`src/rtl/fork_join_pkg.sv`:
```
// Shared types for the fork/join dispatcher: join modes, FSM states and
// the mode decoder that folds the reserved encoding onto JOIN_ALL.
package fork_join_pkg;

  localparam int MODE_W = 2;

  typedef enum logic [MODE_W-1:0] {
    JOIN_ALL  = 2'd0,
    JOIN_ANY  = 2'd1,
    JOIN_NONE = 2'd2
  } join_mode_e;

  typedef enum logic [1:0] {
    ST_IDLE,
    ST_LAUNCH,
    ST_WAIT,
    ST_REPORT
  } fj_state_e;

  function automatic join_mode_e decode_mode(input logic [MODE_W-1:0] mode);
    case (mode)
      2'd1:    return JOIN_ANY;
      2'd2:    return JOIN_NONE;
      default: return JOIN_ALL;
    endcase
  endfunction

endpackage

```
`src/rtl/fj_prio_enc.sv`:
```
// Lowest-index priority encoder: idx is the lowest set bit of req,
// any flags that at least one bit is set (idx is 0 when none is).
module fj_prio_enc #(
  parameter  int N     = 3,
  localparam int IDX_W = (N > 1) ? $clog2(N) : 1
) (
  input  logic [N-1:0]     req,
  output logic [IDX_W-1:0] idx,
  output logic             any
);

  always_comb begin
    idx = '0;
    for (int i = N - 1; i >= 0; i--) begin
      if (req[i]) idx = IDX_W'(i);
    end
  end

  assign any = |req;

endmodule

```
`src/rtl/fork_join_ctrl.sv`:
```
// Fork/join dispatcher: launches selected children, tracks their completion
// and reports to the parent under JOIN_ALL / JOIN_ANY / JOIN_NONE rules.
//
// state     | meaning
// ----------+-------------------------------------------------------------
// ST_IDLE   | waiting for a fork whose mask is disjoint from outstanding
// ST_LAUNCH | one cycle: child_start pulses, done collection begins
// ST_WAIT   | collecting child_done until the join rule or watchdog fires
// ST_REPORT | join_valid held with frozen join_* until join_ready
module fork_join_ctrl
  import fork_join_pkg::*;
#(
  parameter  int N_CHILD     = 3,
  parameter  int TAG_W       = 8,
  parameter  int TIMEOUT_CYC = 0,
  localparam int ID_W        = $clog2(N_CHILD)
) (
  input  logic               clk,
  input  logic               rst_n,
  input  logic               fork_valid,
  output logic               fork_ready,
  input  logic [MODE_W-1:0]  fork_mode,
  input  logic [N_CHILD-1:0] fork_mask,
  input  logic [TAG_W-1:0]   fork_tag,
  output logic [N_CHILD-1:0] child_start,
  output logic [TAG_W-1:0]   child_tag,
  input  logic [N_CHILD-1:0] child_done,
  output logic               join_valid,
  input  logic               join_ready,
  output logic [TAG_W-1:0]   join_tag,
  output logic [N_CHILD-1:0] join_done_mask,
  output logic [ID_W-1:0]    join_first_id,
  output logic               join_timeout,
  input  logic               wait_req,
  output logic               wait_done,
  output logic               busy
);

  localparam int CNT_W = (TIMEOUT_CYC > 1) ? $clog2(TIMEOUT_CYC + 1) : 1;

  fj_state_e          state_q, state_d;
  join_mode_e         mode_q, mode_d;
  logic [N_CHILD-1:0] mask_q, mask_d;
  logic [N_CHILD-1:0] out_q, out_d;
  logic [N_CHILD-1:0] done_q, done_d;
  logic [N_CHILD-1:0] start_q, start_d;
  logic [TAG_W-1:0]   tag_q, tag_d;
  logic [ID_W-1:0]    first_q, first_d;
  logic [CNT_W-1:0]   wd_q, wd_d;
  logic               jvalid_q, jvalid_d;
  logic               tmo_q, tmo_d;
  logic               pend_q, pend_d;

  logic               accept;
  logic               tracking;
  logic [N_CHILD-1:0] hit;
  logic [ID_W-1:0]    hit_id;
  logic               hit_any;
  logic               join_met;
  logic               wd_expire;
  logic               wait_hit;

  // rst_n gating keeps the combinational outputs quiet while held in reset.
  assign fork_ready = rst_n && (state_q == ST_IDLE) && ((fork_mask & out_q) == '0);
  assign accept     = fork_valid && fork_ready;
  assign tracking   = (state_q == ST_LAUNCH) || (state_q == ST_WAIT);
  assign hit        = tracking ? (child_done & mask_q) : '0;

  fj_prio_enc #(.N(N_CHILD)) u_first_enc (
    .req (hit),
    .idx (hit_id),
    .any (hit_any)
  );

  // Barrier looks at outstanding after this cycle's done pulses retire.
  assign wait_hit  = rst_n && (pend_q || wait_req) && ((out_q & ~child_done) == '0);
  assign wait_done = wait_hit;

  always_comb begin
    state_d   = state_q;
    mode_d    = mode_q;
    mask_d    = mask_q;
    tag_d     = tag_q;
    tmo_d     = tmo_q;
    jvalid_d  = jvalid_q;
    wd_d      = wd_q;
    start_d   = '0;
    done_d    = done_q | hit;
    first_d   = (hit_any && (done_q == '0)) ? hit_id : first_q;
    out_d     = (out_q & ~child_done) | (accept ? fork_mask : '0);
    pend_d    = (pend_q || wait_req) && !wait_hit;
    join_met  = (mode_q == JOIN_ANY) ? (done_d != '0) : (done_d == mask_q);
    wd_expire = (TIMEOUT_CYC != 0) && (wd_q == CNT_W'(1));

    case (state_q)
      ST_IDLE: begin
        if (accept) begin
          state_d = ST_LAUNCH;
          mode_d  = decode_mode(fork_mode);
          mask_d  = fork_mask;
          tag_d   = fork_tag;
          done_d  = '0;
          first_d = '0;
          tmo_d   = 1'b0;
          start_d = fork_mask;
        end
      end
      ST_LAUNCH: begin
        wd_d = CNT_W'(TIMEOUT_CYC);
        if ((mode_q == JOIN_NONE) || (mask_q == '0)) begin
          state_d  = ST_REPORT;
          jvalid_d = 1'b1;
        end else begin
          state_d = ST_WAIT;
        end
      end
      ST_WAIT: begin
        if (wd_q != '0) wd_d = wd_q - CNT_W'(1);
        // A satisfied join beats a watchdog expiring in the same cycle.
        if (join_met) begin
          state_d  = ST_REPORT;
          jvalid_d = 1'b1;
        end else if (wd_expire) begin
          state_d  = ST_REPORT;
          jvalid_d = 1'b1;
          tmo_d    = 1'b1;
        end
      end
      ST_REPORT: begin
        if (join_ready) begin
          state_d  = ST_IDLE;
          jvalid_d = 1'b0;
        end
      end
      default: state_d = ST_IDLE;
    endcase
  end

  always_ff @(posedge clk or negedge rst_n) begin
    if (!rst_n) begin
      state_q  <= ST_IDLE;
      mode_q   <= JOIN_ALL;
      mask_q   <= '0;
      out_q    <= '0;
      done_q   <= '0;
      start_q  <= '0;
      tag_q    <= '0;
      first_q  <= '0;
      wd_q     <= '0;
      jvalid_q <= 1'b0;
      tmo_q    <= 1'b0;
      pend_q   <= 1'b0;
    end else begin
      state_q  <= state_d;
      mode_q   <= mode_d;
      mask_q   <= mask_d;
      out_q    <= out_d;
      done_q   <= done_d;
      start_q  <= start_d;
      tag_q    <= tag_d;
      first_q  <= first_d;
      wd_q     <= wd_d;
      jvalid_q <= jvalid_d;
      tmo_q    <= tmo_d;
      pend_q   <= pend_d;
    end
  end

  assign child_start    = start_q;
  assign child_tag      = tag_q;
  assign join_valid     = jvalid_q;
  assign join_tag       = tag_q;
  assign join_done_mask = done_q;
  assign join_first_id  = first_q;
  assign join_timeout   = tmo_q;
  assign busy           = (state_q != ST_IDLE) || (out_q != '0);

endmodule

```
`config.mk`:
```
export PLATFORM = ihp-sg13g2
export DESIGN_NAME = fork_join_ctrl
export DESIGN_NICKNAME = d
export VERILOG_FILES = /design/src/rtl/fork_join_pkg.sv /design/src/rtl/fj_prio_enc.sv /design/src/rtl/fork_join_ctrl.sv
export SDC_FILE = /design/constraint.sdc
export NUM_CORES = 1
export LEC_CHECK = 0
export ABC_CLOCK_PERIOD_IN_PS = 1300
export BUFFER_PORTS_ARGS = -buffer_cell sg13g2_buf_1
export CAP_MARGIN = 20
export CORE_ASPECT_RATIO = 1.4
export CORE_UTILIZATION = 39
export DETAILED_ROUTE_END_ITERATION = 6
export SLEW_MARGIN = 20
export SYNTH_ARGS = -nofsm -noshare
export SYNTH_HDL_FRONTEND = slang
export SYNTH_SLANG_ARGS = --single-unit
```
`constraint.sdc`:
```
create_clock -name clk -period 1.3 [get_ports clk]
set_input_delay 0.195 -clock clk [delete_from_list [all_inputs] [get_ports clk]]
set_output_delay 0.195 -clock clk [all_outputs]
set_load 0.02 [all_outputs]
```
==> results of run 1 <==
[flip-flops by register name, summed over array words and instances, names as in the netlist]
| signal | flops |
|---|---|
| child_tag | 8 |
| child_start | 3 |
| join_done_mask | 3 |
| mask_q | 3 |
| out_q | 3 |
| join_first_id | 2 |
| mode_q | 2 |
| state_q | 2 |
| join_valid | 1 |
| pend_q | 1 |
[worst max path at each step]
stage	slack, ns	depth (start not counted)	from	to
CTS	0.02	5	state_q[0]$_DFFE_PN0P_	fork_ready
detailed placement	0.15	5	state_q[0]$_DFFE_PN0P_	child_tag[6]$_DFFE_PN0P_
finish	0.07	5	state_q[0]$_DFFE_PN0P_	fork_ready
global route	0.0008	5	state_q[0]$_DFFE_PN0P_	fork_ready
floorplan	0.25	6	state_q[1]$_DFFE_PN0P_	child_tag[0]$_DFFE_PN0P_
global placement	0.20	6	fork_mask[0]	out_q[2]$_DFF_PN0_
[cells in the mapped netlist, types with 3 or more instances]
master / n
dfrbpq_1: 28
mux2_1: 14
buf_1: 9
nor2b_1: 8
nand2b_1: 7
nor2_1: 7
and2_1: 6
a21oi_1: 5
a21o_1: 4
nand2_1: 4
a221oi_1: 3
buf_8: 3
inv_1: 3
nand3_1: 3
nand4_1: 3
nor3_1: 3
[timing repair]
item	4_1_cts	5_1_grt
gates resized for setup	1	2
endpoints found under the hold margin	0	0
pin swaps	0	0
endpoints found under the setup margin	1	1
setup buffers	0	1
[per-stage QoR]
stage	setup WS (ns)	utilization, %	total power (uW)	area (um2)	std cells
final	0.0693	46.9	3090	2840	177
after global routing	0.000823	46.9	3260	2840	177
after CTS	0.0214	46.8	3110	2830	176
after detailed placement	0.151	45.5	2790	2760	171
after global placement	0.196	45.5	2770	2760	171
after floorplan	0.248	-	2500	2460	126
[metal layers]
metal / vias to the layer above / share of wire [%] / GRT usage (%)
Metal5: - / 0 / 0
Metal4: 0 / 1.4 / 0
Metal3: 16 / 43 / 7.69
Metal2: 478 / 56 / 14.7
Metal1: 555 / - / -
[area by class of cell]
cell class / count / area share (%)
Clock buffer: 5 / 2.55
Inverter: 3 / 0.575
Multi-Input combinational cell: 82 / 32.7
Sequential cell: 28 / 48.3
Tie cell: 1 / 0.255
Timing Repair Buffer: 58 / 15.6
[power breakdown]
part / switching (uW) / total (uW) / internal, uW
clock network: 166 / 309 / 142
logic: 543 / 987 / 444
registers: 178 / 1790 / 1610
[kinds of logic after synthesis]
logic type                Yosys count
buffers and inverters              15
other                               1
and+or+nand+nor                    50
xor gates and xnor gates            2
DFF                                28
muxes                              14
AOI/OAI and AO/OA                  16
==> impl_metrics.tcl, run 1 <==
set metrics [dict create \
    p_per_area_nw_per_um2 1090 \
    rsz0062_at_grt "false" \
    drv_cap 0 \
    track_usage_pct 5.31 \
    cp_common_cell "buf_2" \
    cp_num_buf_inv 2 \
    worstPathRequired_ns 1.11 \
    fin_crit_sh_pct 94.7 \
    chipHeight_um 129 \
    syn_inst 126 \
    drtIter0Drc 84 \
    cts_tree "done" \
    fmax_ghz 0.813 \
    peakVddDrop_mv 6.62 \
    synth_top_area_share_pct 55.8 \
    nWellTaps 0 \
    place.gp.congestion 0.553 \
    crit_slowest_cell "dfrbpq_2" \
    status "finished, final reports clean" \
    layout_commonest_cell "buf_1" \
    numCtsBuffers 5 \
    grt_pass1_wl_mm 7.48 \
    r2r_start "state_q[0]$_DFFE_PN0P_" \
    synth_compound_area_share_pct 7.30 \
    slew_violations 0 \
    wl_metal2_mm 2.60 \
    grt_start_max_net_pins 9 \
    synth.ff_latch_count 28 \
    wirelength_mm 4.68 \
    cts_hold_buf 0 \
    synth-xor-area-share_pct 1.18 \
    syn_nets 147 \
    hp-class "in -> reg" \
    path_cells "or2_1 > a221oi_1 > buf_2 > and3_1 > buf_2" \
    clockBufferDepth 2 \
    fill_cells 360 \
    fin_tns_setup_ns 0 \
    port_buffers 48 \
    arrival_ns 1.04 \
    tightest_slew_ns 0.350 \
    vias 1049 \
    worstHoldStart "fork_tag[3]" \
    crit_family "simple AND/OR/NAND/NOR gates" \
    synthSimpleGateAreaFrac_pct 19.0 \
    nets 200 \
    r2r_slack_ns 0.13 \
    layout_common_cells "buf_1 (54), dfrbpq_1 (27), mux2_1 (14), nor2b_1 (8)" \
    critical_path.max_stage_delay_ns 0.23 \
    drc_errors 0 \
    slew_headroom_pct 86.1 \
    cp-start-kind "flip-flop" \
    r2r.worst_path.cells 7 \
    clkTransAtPathRegs_ns 0.05 \
    n_antenna_cell 0 \
    ys_top_cells_by_area "dfrbpq_1 (56%), mux2_1 (10%), nor2b_1 (2.9%)" \
    wl_per_cell_um 26.4 \
    drtAntennaViolNets 0 \
    drive_gt1_share_pct 6.78 \
    metal3_length_mm 2.02 \
    h-tree-depth 2 \
    end_kind "output port" \
    synthFlopType "dfrbpq_1" \
    initial_utilization_pct 40.6 \
    synth-seq-area-share_pct 55.8 \
    seq_area_um2 1370 \
    yosysUniqueCellTypes 28 \
    hold_viol 0 \
    yosys_warnings 1 \
    clk_latency_ns 0.19 \
    antenna_found_initial 0 \
    synth_top_cell_by_area "dfrbpq_1" \
    wl_metal4_um 65 \
    syn2layout_area_growth_pct 15.5 \
    finalHoldWorstSlack_ns 0.186 \
    finalSetupViolCount 0 \
    min_path_cells 2 \
    synth_comb_area_leader "simple AND/OR/NAND/NOR gates" \
    synth.area.mux_share_pct 10.3 \
    first_pass_iters 4 \
    critPathMaxFanout 8 \
    multi_input_area_um2 929 \
    drv_fanout 0 \
    syn_avg_cell_area_um2 19.5 \
    via_per_inst 5.93 \
    layout_min_cycle_time_ns 1.23 \
    coreArea_um2 6050 \
    rows 24 \
    dp_hpwl_mm 3.92 \
    die_area_um2 13200 \
    fin_worst_skew_ns 0.00603 \
    synth_area_um2 2460 \
    cts_sinks 28 \
    root_buffer "buf_4" \
    die_x_um 102 \
    pin_count 50 \
    reg2reg_to "out_q[2]$_DFF_PN0_" \
    grt_pass1_vias 1131 \
    gr-total-overflow 0 \
    holdPathEnd "child_tag[3]$_DFFE_PN0P_" \
    critPathKind "reg -> out" \
    leakagePower_uw 0.213 \
]
Note: power is estimated with default switching activity, not from simulation.
==> run 2, diff against run 1 <==
==> constraint.sdc (replaced) <==
create_clock -name clk -period 1.3 [get_ports clk]
set_input_delay 0.065 -clock clk [delete_from_list [all_inputs] [get_ports clk]]
set_output_delay 0.065 -clock clk [all_outputs]
set_load 0.02 [all_outputs]
==> impl_metrics.tcl, run 2 (synthesized netlist as in run 1, its figures left out) <==
set metrics [dict create \
    status "finished, final reports clean" \
    peakVddDrop_mv 4.98 \
    clkTransAtPathRegs_ns 0.05 \
    fill_cells 378 \
    critPathKind "reg -> reg" \
    nets 199 \
    p_switching_uw 888 \
    drtAntennaViolNets 0 \
    critPathMaxFanout 8 \
    layout_min_cycle_time_ns 1.18 \
    clk_latency_ns 0.19 \
    fin_worst_skew_ns 0.00116 \
    syn2layout_area_growth_pct 14.4 \
    wl_per_cell_um 27.2 \
    root_buffer "buf_4" \
    wirelength_mm 4.79 \
    clockBufferDepth 2 \
    first_pass_iters 4 \
    drv_cap 0 \
    via_per_inst 6.05 \
    grt_pass1_wl_mm 7.66 \
    p_sw_share_pct 28.9 \
    cp-start-kind "flip-flop" \
    vias 1064 \
    die_area_um2 13200 \
    coreArea_um2 6050 \
    fin_crit_sh_pct 91.0 \
    cts-resized-gates 0 \
    cts_setup_buffers 0 \
    cts_tree "done" \
    initial_utilization_pct 40.6 \
    chipHeight_um 129 \
    grt_start_max_net_pins 9 \
    slew_violations 0 \
    place.gp.congestion 0.569 \
    hold_viol 0 \
    largest_reg_flops 8 \
    total_power_uw 3070 \
    grt_pass1_vias 1110 \
    worstPathRequired_ns 1.38 \
    tightest_slew_ns 0.365 \
    arrival_ns 1.26 \
    place_area_um2 2740 \
    drive_gt1_share_pct 5.11 \
    fmax_ghz 0.845 \
    p_per_area_nw_per_um2 1090 \
    nWellTaps 0 \
    final_area_um2 2810 \
    layout_common_cells "buf_1 (55), dfrbpq_1 (28), mux2_1 (14), nor2b_1 (8)" \
    numCtsBuffers 5 \
    n_antenna_cell 0 \
    antenna_found_initial 0 \
    rows 24 \
    cts_sinks 28 \
    drc_errors 0 \
    cts_hold_buf 0 \
    leakagePower_uw 0.212 \
    track_usage_pct 5.50 \
    pin_count 50 \
    end_kind "flip-flop" \
    clockPowerShare_pct 10.1 \
    finalSetupViolCount 0 \
    p_seq_share_pct 58.5 \
    hp-class "in -> reg" \
    layout_commonest_cell "buf_1" \
    port_buffers 48 \
    die_x_um 102 \
    drtIter0Drc 58 \
    slew_headroom_pct 85.5 \
    gr-total-overflow 0 \
    internal-power_uw 2180 \
    dp_hpwl_mm 3.98 \
    drv_fanout 0 \
    fin_tns_setup_ns 0 \
    rsz0062_at_grt "false" \
    combinationalPowerShare_pct 31.4 \
    h-tree-depth 2 \
]
## run 2: changes by cell type in the layout (fill, tap and decap cells not counted)
cell,change
buf_1,+1
dfrbpq_2,-1
buf_8,-1
buf_2,-1
dfrbpq_1,+1
## run 2: through the flow
stage / instances / utilization [%] / hold WS [ns] / worst slack, ns
3_3_place_gp: 171 / 45.3 / 0.257 / 0.172
6_report: 176 / 46.5 / 0.0578 / 0.117
2_1_floorplan: 126 / - / 0.152 / 0.248
5_1_grt: 176 / 46.5 / 0.0558 / 0.0136
3_5_place_dp: 171 / 45.3 / 0.257 / 0.133
4_1_cts: 176 / 46.5 / 0.0514 / 0.111
## run 2: final timing paths
path / start / depth (start not counted) / endpoint / slack [ns]
worst max register to register: state_q[1]$_DFFE_PN0P_ / 5 / child_tag[6]$_DFFE_PN0P_ / 0.12
worst max-delay path: state_q[1]$_DFFE_PN0P_ / 5 / child_tag[6]$_DFFE_PN0P_ / 0.12
max in group asynchronous: rst_n / 3 / mode_q[0]$_DFFE_PN0P_ / 0.74
worst min register to register: join_first_id[1]$_DFF_PN0_ / 2 / join_first_id[1]$_DFF_PN0_ / 0.31
worst min-delay path: fork_tag[7] / 2 / child_tag[7]$_DFFE_PN0P_ / 0.06
min in group asynchronous: rst_n / 1 / out_q[2]$_DFF_PN0_ / 0.11
## run 2: power groups by stage
stage                     sequential (uW)  clock [uW]  combinational, uW
after global routing                 1830         354               1070
after global placement               1810           0                961
after CTS                            1800         323                983
after detailed placement             1810           0                977
final                                1800         310                963
after floorplan                      1880           0                627
## run 2: worst max-delay path, cell delays in order (launching register included)
cell and delay, ns:
dfrbpq_1 0.25, or2_1 0.16, a221oi_1 0.11, and2_2 0.19, buf_2 0.17, mux2_1 0.19
## run 2: layer usage
layer / part of all wire [%] / routed length [um] / GRT usage, %
Metal4: 4.3 / 207 / 0
Metal5: 0 / 0 / 0
Metal3: 41 / 1970 / 7.72
Metal2: 54 / 2610 / 15.6
## run 2: layout make-up
type                       instances  area (um2)  area share [%]
inverter                           3        16.3           0.580
sequential                        28        1370            48.7
multi-input combinational         82         929            33.0
timing repair buffer              57         417            14.8
tie                                1        7.26           0.258
clock buffer                       5        72.6            2.58
==> run 3, diff against run 2 <==
--- a/config.mk
+++ b/config.mk
@@ -11,7 +11,9 @@
 export CORE_ASPECT_RATIO = 1.4
 export CORE_UTILIZATION = 39
 export DETAILED_ROUTE_END_ITERATION = 6
+export RECOVER_POWER = 100
 export SLEW_MARGIN = 20
 export SYNTH_ARGS = -nofsm -noshare
 export SYNTH_HDL_FRONTEND = slang
+export SYNTH_HIERARCHICAL = 1
 export SYNTH_SLANG_ARGS = --single-unit
==> impl_metrics.tcl, run 3 <==
set metrics [dict create \
    cts_setup_buffers 0 \
    die_area_um2 13100 \
    cts_sinks 28 \
    end_kind "flip-flop" \
    initial_utilization_pct 40.5 \
    vias 1042 \
    cts_tree "done" \
    clkTransAtPathRegs_ns 0.05 \
    status "finished, final reports clean" \
    crit_slowest_cell "dfrbpq_1" \
    chipHeight_um 128 \
    cp_common_cell "nand2_1" \
    track_usage_pct 5.16 \
    fill_cells 373 \
    drtAntennaViolNets 0 \
    synth.area.mux_share_pct 5.96 \
    layout_min_cycle_time_ns 1.17 \
    n_antenna_cell 0 \
    largest_reg_flops 8 \
    drv_cap 0 \
    worstPathRequired_ns 1.38 \
    syn_avg_cell_area_um2 18.2 \
    finalHoldWorstSlack_ns 0.0399 \
    cts-resized-gates 0 \
    fin_worst_skew_ns 0.00610 \
    root_buffer "buf_4" \
    drv_fanout 0 \
    layout_common_cells "buf_1 (55), dfrbpq_1 (28), a21oi_1 (13), nand2_1 (9), nor2b_1 (9)" \
    rsz0062_at_grt "false" \
    holdPathEnd "mode_q[0]$_DFFE_PN0P_" \
    numCtsBuffers 5 \
    arrival_ns 1.25 \
    synth_compound_area_share_pct 9.09 \
    hp-class "in -> reg" \
    clk_latency_ns 0.20 \
    fin_tns_setup_ns 0 \
    leakagePower_uw 0.210 \
    min_path_cells 3 \
    dp.cells 179 \
    p_per_area_nw_per_um2 536 \
    critPathMaxFanout 7 \
    gr-total-overflow 0 \
    r2r_slack_ns 0.13 \
    yosysMostFrequentCell "dfrbpq_1" \
    synth.ff_latch_count 28 \
    syn_nets 155 \
    drc_errors 0 \
    nets 208 \
    total_power_uw 1500 \
    layout_commonest_cell "buf_1" \
    via_per_inst 5.63 \
    peakVddDrop_mv 2.54 \
    fin_crit_sh_pct 89.7 \
    antenna_found_initial 0 \
    fmax_ghz 0.858 \
    clockBufferDepth 2 \
    synth_top_area_share_pct 56.3 \
    reg2reg_to "join_first_id[0]$_DFF_PN0_" \
    synthTopCellsByCount "dfrbpq_1 (28), a21oi_1 (13), buf_1 (9), nand2_1 (9), nor2b_1 (9)" \
    rows 24 \
    ys_top_cells_by_area "dfrbpq_1 (56%), mux2_1 (6.0%), a21oi_1 (4.8%)" \
    dp_hpwl_mm 3.92 \
    cp-start-kind "flip-flop" \
    drtIter0Drc 55 \
    grt_pass1_vias 1050 \
    slew_headroom_pct 90.6 \
    r2r.worst_path.cells 9 \
    synthFlopType "dfrbpq_1" \
    port_buffers 48 \
    syn_inst 134 \
    wl_per_cell_um 25.4 \
    first_pass_iters 4 \
    critPathKind "reg -> reg" \
    finalSetupViolCount 0 \
    grt_start_max_net_pins 9 \
    synthSimpleGateAreaFrac_pct 20.4 \
    synth_comb_area_leader "simple AND/OR/NAND/NOR gates" \
    die_x_um 102 \
    hold_viol 0 \
    critical_path.max_stage_delay_ns 0.26 \
    synth-seq-area-share_pct 56.3 \
    cts_hold_buf 0 \
    drive_gt1_share_pct 4.32 \
    tightest_slew_ns 0.236 \
    yosysUniqueCellTypes 28 \
    coreArea_um2 6010 \
    h-tree-depth 2 \
    wirelength_mm 4.69 \
    slew_violations 0 \
    worstHoldStart "fork_mode[0]" \
    pin_count 50 \
    nWellTaps 0 \
    r2r_start "state_q[1]$_DFFE_PN0P_" \
    synth_top_cell_by_area "dfrbpq_1" \
    path_cells "xor2_1 > buf_2 > nand3_1 > inv_1 > nor2_1 > nand2b_1 > nand2_1 > nand2_1 > a21oi_1" \
    grt_pass1_wl_mm 7.03 \
    synth-xor-area-share_pct 0.596 \
    place.gp.congestion 0.514 \
    synth_area_um2 2430 \
    yosys_warnings 4 \
    instances_no_fill 185 \
    syn2layout_area_growth_pct 14.8 \
]
[run 3: kinds of logic (layout without fill, tap and decap cells)]
family	after synthesis	after routing
xor+xnor	1	1
other cells	1	1
flops	28	28
buf+inv	19	70
compound gates	23	23
mux	8	8
simple gates	54	54
[run 3: area by class of cell]
cell class | instances | area (um2) | share of cell area, %
tie | 1 | 7.26 | 0.260
clock buffer | 5 | 72.6 | 2.60
inverter | 8 | 43.5 | 1.56
timing repair buffer | 57 | 432 | 15.5
multi-input combinational | 86 | 867 | 31.0
sequential | 28 | 1370 | 49.1
[run 3: through the flow]
stage	cell area, um2	worst slack (ns)	util (%)
CTS	2800	0.0835	46.5
finish	2790	0.134	46.5
detailed placement	2720	0.108	45.3
floorplan	2430	0.229	-
global route	2790	0.0552	46.5
global placement	2720	0.169	45.3
[run 3: per-layer routing]
metal	vias up	track usage (%)	wire length, um
Metal1	569	-	-
Metal2	457	15.6	2920
Metal3	16	6.54	1710
Metal4	0	0	54
Metal5	-	0	0
[run 3: critical path, delay by kind of cell, from the launching register on]
| family | cells | cell delay (ns) |
|---|---|---|
| AOI/OAI and AO/OA | 1 | 0.06 |
| xor gates and xnor gates | 1 | 0.14 |
| buffers and inverters | 2 | 0.19 |
| DFF | 1 | 0.26 |
| and+or+nand+nor | 5 | 0.40 |
[run 3: how the worst max path moves through the flow]
| stage | end | start | slack [ns] |
|---|---|---|---|
| floorplan | child_tag[4]$_DFFE_PN0P_ | state_q[1]$_DFFE_PN0P_ | 0.23 |
| CTS | join_first_id[0]$_DFF_PN0_ | state_q[1]$_DFFE_PN0P_ | 0.08 |
| global placement | join_first_id[0]$_DFF_PN0_ | state_q[1]$_DFFE_PN0P_ | 0.17 |
| global route | join_first_id[1]$_DFF_PN0_ | state_q[1]$_DFFE_PN0P_ | 0.06 |
| finish | join_first_id[0]$_DFF_PN0_ | state_q[1]$_DFFE_PN0P_ | 0.13 |
| detailed placement | join_first_id[0]$_DFF_PN0_ | state_q[1]$_DFFE_PN0P_ | 0.11 |
[run 3: power by group]
group,internal (uW),switching (uW)
Sequential,1140,0.939
Clock,142,174
Combinational,14.2,26.4
